### src/rtl/fft_pkg.sv
// fft_pkg: constants and types shared by the radix-2 pipelined FFT front end.
//   FFT_N    - frame length in points (power of two, >= 4)
//   SAMPLE_W - real sample width, signed two's complement
//   IDX_W    - twiddle index width, log2(FFT_N)
//   state_e  - input commutator phase: FILL buffers the first half-frame,
//              PAIR emits (x[k], x[k+N/2], k) pairs.
package fft_pkg;
  localparam int FFT_N    = 8;
  localparam int SAMPLE_W = 8;
  localparam int IDX_W    = $clog2(FFT_N);

  typedef enum logic {
    FILL = 1'b0,
    PAIR = 1'b1
  } state_e;
endpackage

### src/rtl/fft_delay_buf.sv
// fft_delay_buf: DEPTH x W register file holding the first half of an FFT
// frame. One synchronous write port, one asynchronous read port. The array
// has no reset; its contents are only read after being written in the
// current frame.
//   clk     - rising-edge clock
//   wr_en   - write strobe
//   wr_addr - write address
//   wr_data - write data
//   rd_addr - read address
//   rd_data - read data (combinational)
module fft_delay_buf #(
  parameter int DEPTH = 4,
  parameter int W     = 8,
  parameter int AW    = 2
) (
  input  logic                clk,
  input  logic                wr_en,
  input  logic [AW-1:0]       wr_addr,
  input  logic signed [W-1:0] wr_data,
  input  logic [AW-1:0]       rd_addr,
  output logic signed [W-1:0] rd_data
);

  logic signed [W-1:0] mem_q [DEPTH];

  always_ff @(posedge clk) begin
    if (wr_en) begin
      mem_q[wr_addr] <= wr_data;
    end
  end

  assign rd_data = mem_q[rd_addr];

endmodule

### src/rtl/fft_pair_feeder.sv
// fft_pair_feeder: input commutator for a radix-2 pipelined FFT. Accepts one
// real sample per cycle in natural order, buffers x[0..N/2-1], and as
// x[N/2..N-1] arrive emits registered pairs (x[k], x[k+N/2], k) to the
// 2-point butterfly stage.
//   clk, rst_n         - clock, asynchronous active-low reset
//   s_valid/s_ready    - input sample handshake
//   s_data, s_last     - sample and end-of-frame marker
//   m_valid/m_ready    - output pair handshake
//   m_in1, m_in2       - x[k], x[k+N/2]
//   m_index            - twiddle index k (0..N/2-1)
//   frame_err          - one-cycle pulse when s_last is misaligned
module fft_pair_feeder
  import fft_pkg::state_e, fft_pkg::FILL, fft_pkg::PAIR;
#(
  parameter int N     = fft_pkg::FFT_N,
  parameter int W     = fft_pkg::SAMPLE_W,
  parameter int IDX_W = fft_pkg::IDX_W
) (
  input  logic                clk,
  input  logic                rst_n,
  input  logic                s_valid,
  output logic                s_ready,
  input  logic signed [W-1:0] s_data,
  input  logic                s_last,
  output logic                m_valid,
  input  logic                m_ready,
  output logic signed [W-1:0] m_in1,
  output logic signed [W-1:0] m_in2,
  output logic [IDX_W-1:0]    m_index,
  output logic                frame_err
);

  localparam int HALF = N / 2;
  localparam int AW   = IDX_W - 1;

  logic [IDX_W-1:0]    cnt_q, cnt_d;
  logic                m_valid_q, m_valid_d;
  logic signed [W-1:0] m_in1_q, m_in1_d;
  logic signed [W-1:0] m_in2_q, m_in2_d;
  logic [IDX_W-1:0]    m_index_q, m_index_d;
  logic                frame_err_q, frame_err_d;

  state_e              state;
  logic                accept;
  logic                last_pos;
  logic                buf_we;
  logic signed [W-1:0] buf_rd;

  // The phase is the counter MSB: the upper half of cnt is PAIR.
  always_comb begin
    state = FILL;
    if (cnt_q[IDX_W-1]) begin
      state = PAIR;
    end
  end

  assign last_pos = (cnt_q == IDX_W'(N - 1));
  assign s_ready  = (state == FILL) || !m_valid_q || m_ready;
  assign accept   = s_valid && s_ready;
  assign buf_we   = accept && (state == FILL);

  // Low counter bits address both the write (FILL) and the read (PAIR),
  // since cnt - N/2 in PAIR is just cnt with its MSB cleared.
  fft_delay_buf #(
    .DEPTH (HALF),
    .W     (W),
    .AW    (AW)
  ) u_buf (
    .clk     (clk),
    .wr_en   (buf_we),
    .wr_addr (cnt_q[AW-1:0]),
    .wr_data (s_data),
    .rd_addr (cnt_q[AW-1:0]),
    .rd_data (buf_rd)
  );

  always_comb begin
    cnt_d       = cnt_q;
    m_valid_d   = m_valid_q;
    m_in1_d     = m_in1_q;
    m_in2_d     = m_in2_q;
    m_index_d   = m_index_q;
    frame_err_d = 1'b0;

    if (m_ready) begin
      m_valid_d = 1'b0;
    end

    if (accept) begin
      // Early or missing s_last both flag an error; either way the frame
      // restarts at x[0], abandoning any partially buffered half-frame.
      frame_err_d = (s_last != last_pos);
      if (s_last || last_pos) begin
        cnt_d = '0;
      end else begin
        cnt_d = cnt_q + IDX_W'(1);
      end

      if (state == PAIR) begin
        m_valid_d = 1'b1;
        m_in1_d   = buf_rd;
        m_in2_d   = s_data;
        m_index_d = {1'b0, cnt_q[AW-1:0]};
      end
    end
  end

  always_ff @(posedge clk or negedge rst_n) begin
    if (!rst_n) begin
      cnt_q       <= '0;
      m_valid_q   <= 1'b0;
      m_in1_q     <= '0;
      m_in2_q     <= '0;
      m_index_q   <= '0;
      frame_err_q <= 1'b0;
    end else begin
      cnt_q       <= cnt_d;
      m_valid_q   <= m_valid_d;
      m_in1_q     <= m_in1_d;
      m_in2_q     <= m_in2_d;
      m_index_q   <= m_index_d;
      frame_err_q <= frame_err_d;
    end
  end

  assign m_valid   = m_valid_q;
  assign m_in1     = m_in1_q;
  assign m_in2     = m_in2_q;
  assign m_index   = m_index_q;
  assign frame_err = frame_err_q;

endmodule

### config.mk
export PLATFORM = asap7
export DESIGN_NAME = fft_pair_feeder
export DESIGN_NICKNAME = d
export VERILOG_FILES = /design/src/rtl/fft_pkg.sv /design/src/rtl/fft_delay_buf.sv /design/src/rtl/fft_pair_feeder.sv
export SDC_FILE = /design/constraint.sdc
export NUM_CORES = 1
export LEC_CHECK = 0
export ABC_CLOCK_PERIOD_IN_PS = 140
export BUFFER_PORTS_ARGS = -buffer_cell BUFx2_ASAP7_75t_R
export CAP_MARGIN = 15
export CORE_MARGIN = 1
export CORE_UTILIZATION = 40
export CORNER = BC
export DETAILED_ROUTE_END_ITERATION = 16
export GPL_ROUTABILITY_DRIVEN = 1
export GPL_TIMING_DRIVEN = 0
export REMOVE_ABC_BUFFERS = 1
export SLEW_MARGIN = 20
export SYNTH_ARGS = -nofsm -noshare
export SYNTH_HDL_FRONTEND = slang
export SYNTH_SLANG_ARGS = --single-unit
export TNS_END_PERCENT = 30
### constraint.sdc
# times in ps, capacitances in fF
create_clock -name clk -period 140 [get_ports clk]
set_clock_uncertainty 5 [all_clocks]
set_input_delay 0 -clock clk [delete_from_list [all_inputs] [get_ports clk]]
set_output_delay 0 -clock clk [all_outputs]
set_load 3 [all_outputs]
# Word-level counts from Yosys, hierarchy flattened
# Memories as Yosys holds them, arrays and structs flattened. A register that Yosys moved wholly into a read port is not among the register bits.
# Cells that the tools add are included.
[totals]
regBits = 15
latchBits = 0
mem_bits_rw = 32
rom_bits = 0
out_inout_bits = 22
n_memories = 1
[mem_list]
columns = ["name", "depth", "width", "read_ports", "rd_clocked_by_memory_dff", "wr", "line", "rtl"]
rows = [
  ["u_buf.mem_q", 4, 8, 1, 1, 1, "fft_delay_buf.sv:24", "logic signed [W-1:0] mem_q [DEPTH];"],
]
[op_classes]
n_addsub = 1
mul = 0
div_mod_pow = 0
order_cmp = 0
n_eq_ne = 2
shift = 0
muxes = 8
n_bitwise = 1
reduce_logical = 8
[ops]
columns = ["operator", "n"]
rows = [
  ["1-bit two-way mux", 7],
  ["3-bit by 1-bit adder with 3-bit output (second input constant)", 1],
  ["3-bit == test (second input constant)", 1],
  ["1-bit logical OR", 3],
  ["3-bit two-way mux", 1],
  ["1-bit logical AND", 2],
  ["1-bit logical NOT", 2],
  ["2-bit AND reduction", 1],
  ["1-bit inequality test", 1],
  ["1-bit NOT", 1],
]

# Depth between registers and ports, before layout
# Gate-level depths: netlist of the first run.
[logic_depth]
depth_word = 8
depth_mapped = 6
mapped_depth_nobuf = 3

# Modules after synthesis
# Synthesis of the first run repeated with hierarchy kept, for this count alone.
[unflattened]
cells_unflattened = 294
area_unflattened_um2 = 39.322
[by_module_without_submodules]
columns = ["module", "n_inst", "cells_each", "area_each_um2", "seq_area_each_um2"]
rows = [
  ["fft_delay_buf", 1, 180, 22.220, 9.331],
  ["fft_pair_feeder", 1, 114, 17.102, 8.719],
]

# Worst setup path before layout of the first run
# OpenSTA, ideal clock, no wires.
[synth_path]
kind = "flip-flop to flip-flop"
from = "register m_valid_q (netlist: m_valid)"
to = "register m_in1_q[0] (netlist: m_in1[0]) (read register of u_buf.mem_q)"
t_arrival_ps = 139.4
t_required_ps = 120.2
slack_ps = -19.1
stages_incl_launch_ff = 6
period_less_slack_ps = 159.1
path_cell_list = "DFFASRHQNx1 OR2x6 BUFx4f BUFx6f AO31x2 OA31x2"
[synth_via]
elab_chain_cells = 5
[synth_rtl]
columns = ["item", "line", "rtl"]
rows = [
  ["from (decl)", "fft_pair_feeder.sv:37", "logic m_valid_q, m_valid_d;"],
  ["from (signal assigned)", "fft_pair_feeder.sv:118", "m_valid_q <= m_valid_d;"],
  ["1-bit logical NOT", "fft_pair_feeder.sv:58", "assign s_ready = (state == FILL) || !m_valid_q || m_ready;"],
  ["1-bit logical OR (2 in a row)", "fft_pair_feeder.sv:58", ""],
  ["1-bit logical AND", "fft_pair_feeder.sv:59", "assign accept = s_valid && s_ready;"],
  ["2-bit AND reduction (no source line)", "--", ""],
  ["to (decl)", "fft_pair_feeder.sv:38", "logic signed [W-1:0] m_in1_q, m_in1_d;"],
]
# Every way passes these cells.
# A chain may end at the register's enable or synchronous reset.

# Worst setup path after layout of the first run
[layout_path]
from = "register cnt_q[1]"
to = "memory u_buf.mem_q[1][5]"
[layout_lines]
columns = ["item", "line", "rtl"]
rows = [
  ["from (decl)", "fft_pair_feeder.sv:36", "logic [IDX_W-1:0] cnt_q, cnt_d;"],
  ["from (signal assigned)", "fft_pair_feeder.sv:117", "cnt_q <= cnt_d;"],
  ["to (decl)", "fft_delay_buf.sv:24", ""],
]
# Straight into the memory's write port.

==> results of run 1 <==
## cells in the mapped netlist
| cell | n | area (um^2) |
|---|---|---|
| DFFASRHQNx1 | 23 | 8.719 |
| AO21x2 | 1 | 0.1021 |
| BUFx3 | 5 | 0.4374 |
| NOR2x1 | 8 | 0.6998 |
| AND3x1 | 17 | 1.487 |
| OA31x2 | 9 | 1.968 |
| TIELOx1 | 1 | 0.04374 |
| NAND2x1 | 21 | 1.837 |
| OR3x1 | 2 | 0.1750 |
| BUFx2 | 9 | 0.6561 |
| BUFx12f | 1 | 0.2624 |
| INVx1 | 49 | 2.143 |
| AOI21x1 | 8 | 0.9331 |
| OA21x2 | 1 | 0.1021 |
| AND2x2 | 2 | 0.1750 |
| INVx3 | 1 | 0.07290 |
| OR4x1 | 1 | 0.1021 |
| AND4x1 | 20 | 2.041 |
| BUFx4f | 2 | 0.2333 |
| NAND3x2 | 1 | 0.2916 |
| TIEHIx1 | 1 | 0.04374 |
| OA211x2 | 16 | 1.866 |
| XNOR2x2 | 1 | 0.1604 |
| BUFx6f | 7 | 1.021 |
| OR2x6 | 1 | 0.1750 |
| AO21x1 | 37 | 3.237 |
| OAI21x1 | 1 | 0.1166 |
| AO31x2 | 8 | 1.866 |
| DFFHQNx1 | 32 | 9.331 |
## critical path: stages, from the launching register on
cell and delay, ps:
DFFASRHQNx1 55, BUFx10 24, BUFx4 23, BUFx3 14, AND4x1 20, AO21x1 12
## worst max-delay path by stage
stage	start	endpoint	cells past startpoint	slack [ps]
2_1_floorplan	cnt_q[1]	u_buf.mem_q[1][0]	3	-136
3_3_place_gp	cnt_q[1]	u_buf.mem_q[3][1]	3	-187
3_5_place_dp	cnt_q[1]	u_buf.mem_q[1][0]	4	-97
4_1_cts	cnt_q[1]	m_in1[4]	5	-21
5_1_grt	cnt_q[2]	s_ready	3	-25
6_report	cnt_q[1]	u_buf.mem_q[1][5]	5	-25
## stage by stage
stage	hold slack [ps]	cells	TNS (ps)
floorplan	-21.90	284	-5349
global placement	6.672	389	-7342
detailed placement	6.788	391	-4111
CTS	0.2524	464	-776.8
global route	0.8517	470	-1053
finish	-0.1482	470	-994.5
## kinds of logic after synthesis
| kind of cell | after synthesis | share of synthesized area |
|---|---|---|
| buffers and inverters | 74 | 0.1198 |
| other | 2 | 0.002171 |
| xor gates and xnor gates | 1 | 0.003980 |
| and+or+nand+nor | 73 | 0.1733 |
| DFF | 55 | 0.4479 |
| AOI/OAI and AO/OA | 81 | 0.2529 |
## repair_timing
item,4_1_cts,5_1_grt
hold endpoints to repair,69,0
setup buffers,27,5
endpoints found under the setup margin,56,57
pin swaps,29,25
cloned,3,1
hold buffers,35,0
gates resized for setup,30,16
## cell usage in the layout (no fill, tap or decap), drive strengths merged, types with 9 or more instances in the layout
master and n:
AND3 17, AND4 20, AO21 38, BUF 111
DFFASRHQN 23, DFFHQN 32, INV 52, NAND2 21
OA211 16, OA31 9, TIEHI 23
## metal layers
| layer | routed length (um) | share of wire | track usage | vias up |
|---|---|---|---|---|
| M7 | 0 | 0 | 0 | - |
| M6 | 0 | 0 | 0 | 0 |
| M5 | 21 | 0.025 | 0.01908 | 0 |
| M4 | 63 | 0.076 | 0.01520 | 20 |
| M3 | 392 | 0.47 | 0.1382 | 147 |
| M2 | 356 | 0.43 | 0.1657 | 1631 |
| M1 | - | - | - | 1155 |
## sequential cells by signal, summed over array words and instances (netlist names)
signal       cells
m_index          2
frame_err        1
cnt_q            3
m_in2            8
m_in1            8
m_valid          1
u_buf.mem_q     32
## where the power goes
part / total [mW] / internal [mW] / switching [mW] / leakage, nW
Clock: 0.289 / 0.0974 / 0.192 / 0.495
Sequential: 1.19 / 1.05 / 0.138 / 7.65
Combinational: 1.52 / 0.788 / 0.732 / 21.6
Total: 3.00 / 1.93 / 1.06 / 29.7
## area by class of cell
class | instances | share of cell area
Tap cell | 72 | 0.04036
Timing Repair Buffer | 104 | 0.1850
Sequential cell | 55 | 0.3470
Clock buffer | 7 | 0.01177
Clock inverter | 1 | 0.001962
Tie cell | 24 | 0.02018
Inverter | 50 | 0.04624
Timing Repair inverter | 1 | 0.001401
Multi-Input combinational cell | 156 | 0.3461
==> impl_metrics.toml, run 1 <==
[grt]
overflow = 0
grt_max_degree = 26
grt_pass1_wl_um = 1307
grt_pass1_vias = 2688
grtUsageTotal = 0.06943

[synth]
postSynthAreaPerCell_um2 = 0.1409
yosys_warnings = 1
syn-cell-area_um2 = 40.30
ys_ff_latch = 55
ys_seq_area_frac = 0.4479
synth_cell_type_count = 29
synthCells = 286

[routing]
drc_errors = 0
drt-total-wl_um = 833
viasPerCell = 6.283
drtIter0Drc = 74
drt_pass1_iterations = 2
num_vias = 2953
ant_nets = 0
wl_per_cell_um = 1.772

[setup_path]
crit_path_max_fanout = 6
worstSetupPathType = "reg2reg"
crit_arrival_ps = 195
crit_path_start_kind = "flop"
end_kind = "flop"
critical_path_required_ps = 171
r2r_slack_ps = -25
rr_worst_depth = 5
r2r_start = "cnt_q[1]"
timing.rr.end = "u_buf.mem_q[1][5]"

[power]
power.total_mw = 2.997
p_per_area_nw_per_um2 = 57620
p_leak_nw = 29.70
irDropWorstVdd_mv = 19.01

[layout]
multi_input_area_um2 = 18.01
register_area_um2 = 18.05
diodes = 0
utilization = 0.5357
layout-drive-gt1-share = 0.4171
nFillCells = 495
final_area_um2 = 52.02
layout.nets = 410
syn2layout_area_growth_pct = 29.09

[cts]
insertion_delay_ps = 44
clk_pin_slew_ps = 36
numCtsBuffers = 5
cts_sinks = 55
clk_path_buf_depth = 2
cts.htree.levels = 2
cts_root_buf = "BUFx2"
cts_tree = "built"

[floorplan]
core_area_um2 = 97.10
fp.dieArea_um2 = 144.9
fp.dieH_um = 12.04
start_util = 0.4150
chipWidth_um = 12.04
rows = 36
io_pins = 35

[place]
pre_cts_slack_ps = -97.48
hpwl_um = 485
place_area_um2 = 43.51
io_buffers = 33
gp_congestion = 0.5491

[sta]
max_slew_margin = 0.6954
hold_viol_final = 1
fin_crit_ps = 164.5
worst_slew_pin_slew_ps = 97.47
timing.final.crit_share = 1.175
fmax_mhz = 6078
layout_setup_ws_ps = -24.54
rsz0062_at_grt = "yes"
slew_violations = 0
setup_viol = 57
whs_ps = -0.1482

[hold_path]
hold_path_class = "in2async"

[run_status]
outcome = "finished with violations"
violations = "negative hold slack, negative setup slack"

[run]
maxCapViolCount = 0
(Power assumes the default switching activity.)
==> inputs of run 2 (changes only) <==
--- a/config.mk
+++ b/config.mk
@@ -8,11 +8,11 @@
 export ABC_CLOCK_PERIOD_IN_PS = 140
 export BUFFER_PORTS_ARGS = -buffer_cell BUFx2_ASAP7_75t_R
 export CAP_MARGIN = 15
-export CORE_MARGIN = 1
+export CORE_MARGIN = 0.75
 export CORE_UTILIZATION = 40
 export CORNER = BC
 export DETAILED_ROUTE_END_ITERATION = 16
-export GPL_ROUTABILITY_DRIVEN = 1
+export GPL_ROUTABILITY_DRIVEN = 0
 export GPL_TIMING_DRIVEN = 0
 export REMOVE_ABC_BUFFERS = 1
 export SLEW_MARGIN = 20
==> impl_metrics.toml, run 2 (synthesis results as in run 1) <==
[run_status]
outcome = "finished with violations"
violations = "negative setup slack"

[cts]
clk_pin_slew_ps = 36
cts_root_buf = "BUFx2"
cts.htree.levels = 2
numCtsBuffers = 5
insertion_delay_ps = 43
cts_tree = "built"
clk_path_buf_depth = 2
cts_sinks = 55

[grt]
grt_max_degree = 26
grtUsagem2 = 0.1787
grt_pass1_wl_um = 1284
grt_use_m3 = 0.1473
m4_usage = 0.01435
grtUsageTotal = 0.07350
overflow = 0
busiest_layer = "M2"
grt_pass1_vias = 2626

[routing]
drt_pass1_iterations = 3
ant_nets = 0
wl_m4_um = 54
num_vias = 2896
wl_per_cell_um = 1.722
drt-total-wl_um = 794
wl_m2_um = 340
wl_m3_um = 382
drc_errors = 0
drtIter0Drc = 65
viasPerCell = 6.282

[place]
hpwl_um = 475.6
dp.cells = 391
io_buffers = 33

[floorplan]
fp.dieH_um = 11.54
chipWidth_um = 11.54
fp.dieArea_um2 = 133.1
core_area_um2 = 97.10
rows = 36
io_pins = 35
start_util = 0.4150

[layout]
mostFrequentLayoutCells = "BUFx2 (72), INVx1 (47), AO21x1 (37)"
layout-drive-gt1-share = 0.4036
final_cells = 461
diodes = 0
largest_reg_flops = 32
top_register = "u_buf.mem_q"
layout.nets = 401
nFillCells = 495
final_common_cell = "BUFx2"
syn2layout_area_growth_pct = 26.66

[sta]
layout_setup_ws_ps = -21.47
rsz0062_at_grt = "yes"
slew_violations = 0
timing.final.crit_share = 1.153
fmax_mhz = 6193
fin_crit_ps = 161.5
max_slew_margin = 0.7111
worst_slew_pin_slew_ps = 92.46
setup_viol = 55
hold_viol_final = 0
fin_tns_setup_ps = -852.7

[run]
maxCapViolCount = 0

[power]
power_frac_comb = 0.498
irDropWorstVdd_mv = 15.88
clock_power_share = 0.099
sw_frac_of_total = 0.3555
p_per_area_nw_per_um2 = 57640
internal-power_mw = 1.896
p_leak_nw = 28.42
switching_power_mw = 1.046
seqPwrFrac = 0.403

[setup_path]
r2r_start = "cnt_q[1]"
timing.rr.end = "m_in1[6]"
rr_worst_depth = 5
critPathLaunch = "cnt_q[1]"
crit_path_max_fanout = 8
crit_path_start_kind = "flop"
r2r_slack_ps = -21
crit_arrival_ps = 188
critical_path_required_ps = 167
end_kind = "flop"
setup.worst_path.end = "m_in1[6]"
worstSetupPathType = "reg2reg"

[hold_path]
hold_path_class = "in2async"
-- run 2: changes by cell type in the layout (fill, tap and decap cells not counted), moves of 2 or more --
cell / before / now
INVx5: 2 / 0
BUFx12f: 3 / 1
BUFx3: 18 / 12
INVx8: 0 / 2
-- run 2: cell type report --
type / count / area (um^2) / area share
clock buffer: 8 / 0.7290 / 0.01428
multi-input combinational: 157 / 18.21 / 0.3568
tie: 24 / 1.050 / 0.02057
tap: 72 / 2.100 / 0.04113
inverter: 50 / 2.435 / 0.04770
sequential: 55 / 18.05 / 0.3536
timing repair inverter: 1 / 0.1166 / 0.002285
timing repair buffer: 94 / 8.354 / 0.1637
-- run 2: how the worst min path moves through the flow --
stage | to | start | slack (ps)
after floorplan | cnt_q[0] | rst_n | -22
after global placement | frame_err | rst_n | 7
after detailed placement | frame_err | rst_n | 8
after CTS | m_in1[1] | rst_n | 2
after global routing | m_in1[3] | rst_n | 0.6
final | m_in1[3] | rst_n | 2
-- run 2: routing by layer --
metal | up-vias | part of all wire
M5 | 0 | 0.020
M7 | - | 0
M6 | 0 | 0
M2 | 1600 | 0.43
M1 | 1138 | -
M3 | 135 | 0.48
M4 | 23 | 0.068
-- run 2: through the flow --
stage          worst slack, ps  hold WS (ps)  area [um^2]  utilization  power [mW]
6_report                -21.47         1.598        51.04       0.5257       2.942
5_1_grt                 -24.46        0.6492        51.04       0.5257       3.033
4_1_cts                 -18.40         2.259        50.93       0.5245       2.941
3_5_place_dp            -111.0         7.898        43.54       0.4483       2.430
3_3_place_gp            -182.7         7.478        43.16       0.4444       2.414
2_1_floorplan           -136.4        -21.90        38.65            -       2.186
-- run 2: critical path, cell delays in order (launching register included) --
cell and delay [ps]:
DFFASRHQNx1 51, BUFx12 24, BUFx12f 17, NAND2x2 8, OA211x2 22, OA31x2 20
-- run 2: power by group through the flow --
stage          sequential, mW  combinational [mW]  clock (mW)
2_1_floorplan            1.25               0.936           0
3_3_place_gp             1.27                1.14           0
3_5_place_dp             1.24                1.19           0
4_1_cts                  1.19                1.46       0.297
5_1_grt                  1.20                1.52       0.308
6_report                 1.19                1.46       0.292
-- run 2: what timing repair did --
| item | in CTS | in global routing |
|---|---|---|
| cloned | 4 | 0 |
| setup buffers | 23 | 0 |
| endpoints found under the hold margin | 68 | 0 |
| resized for setup | 44 | 2 |
| hold buffers | 35 | 0 |
| setup endpoints to repair | 56 | 57 |
| pin swaps | 26 | 8 |
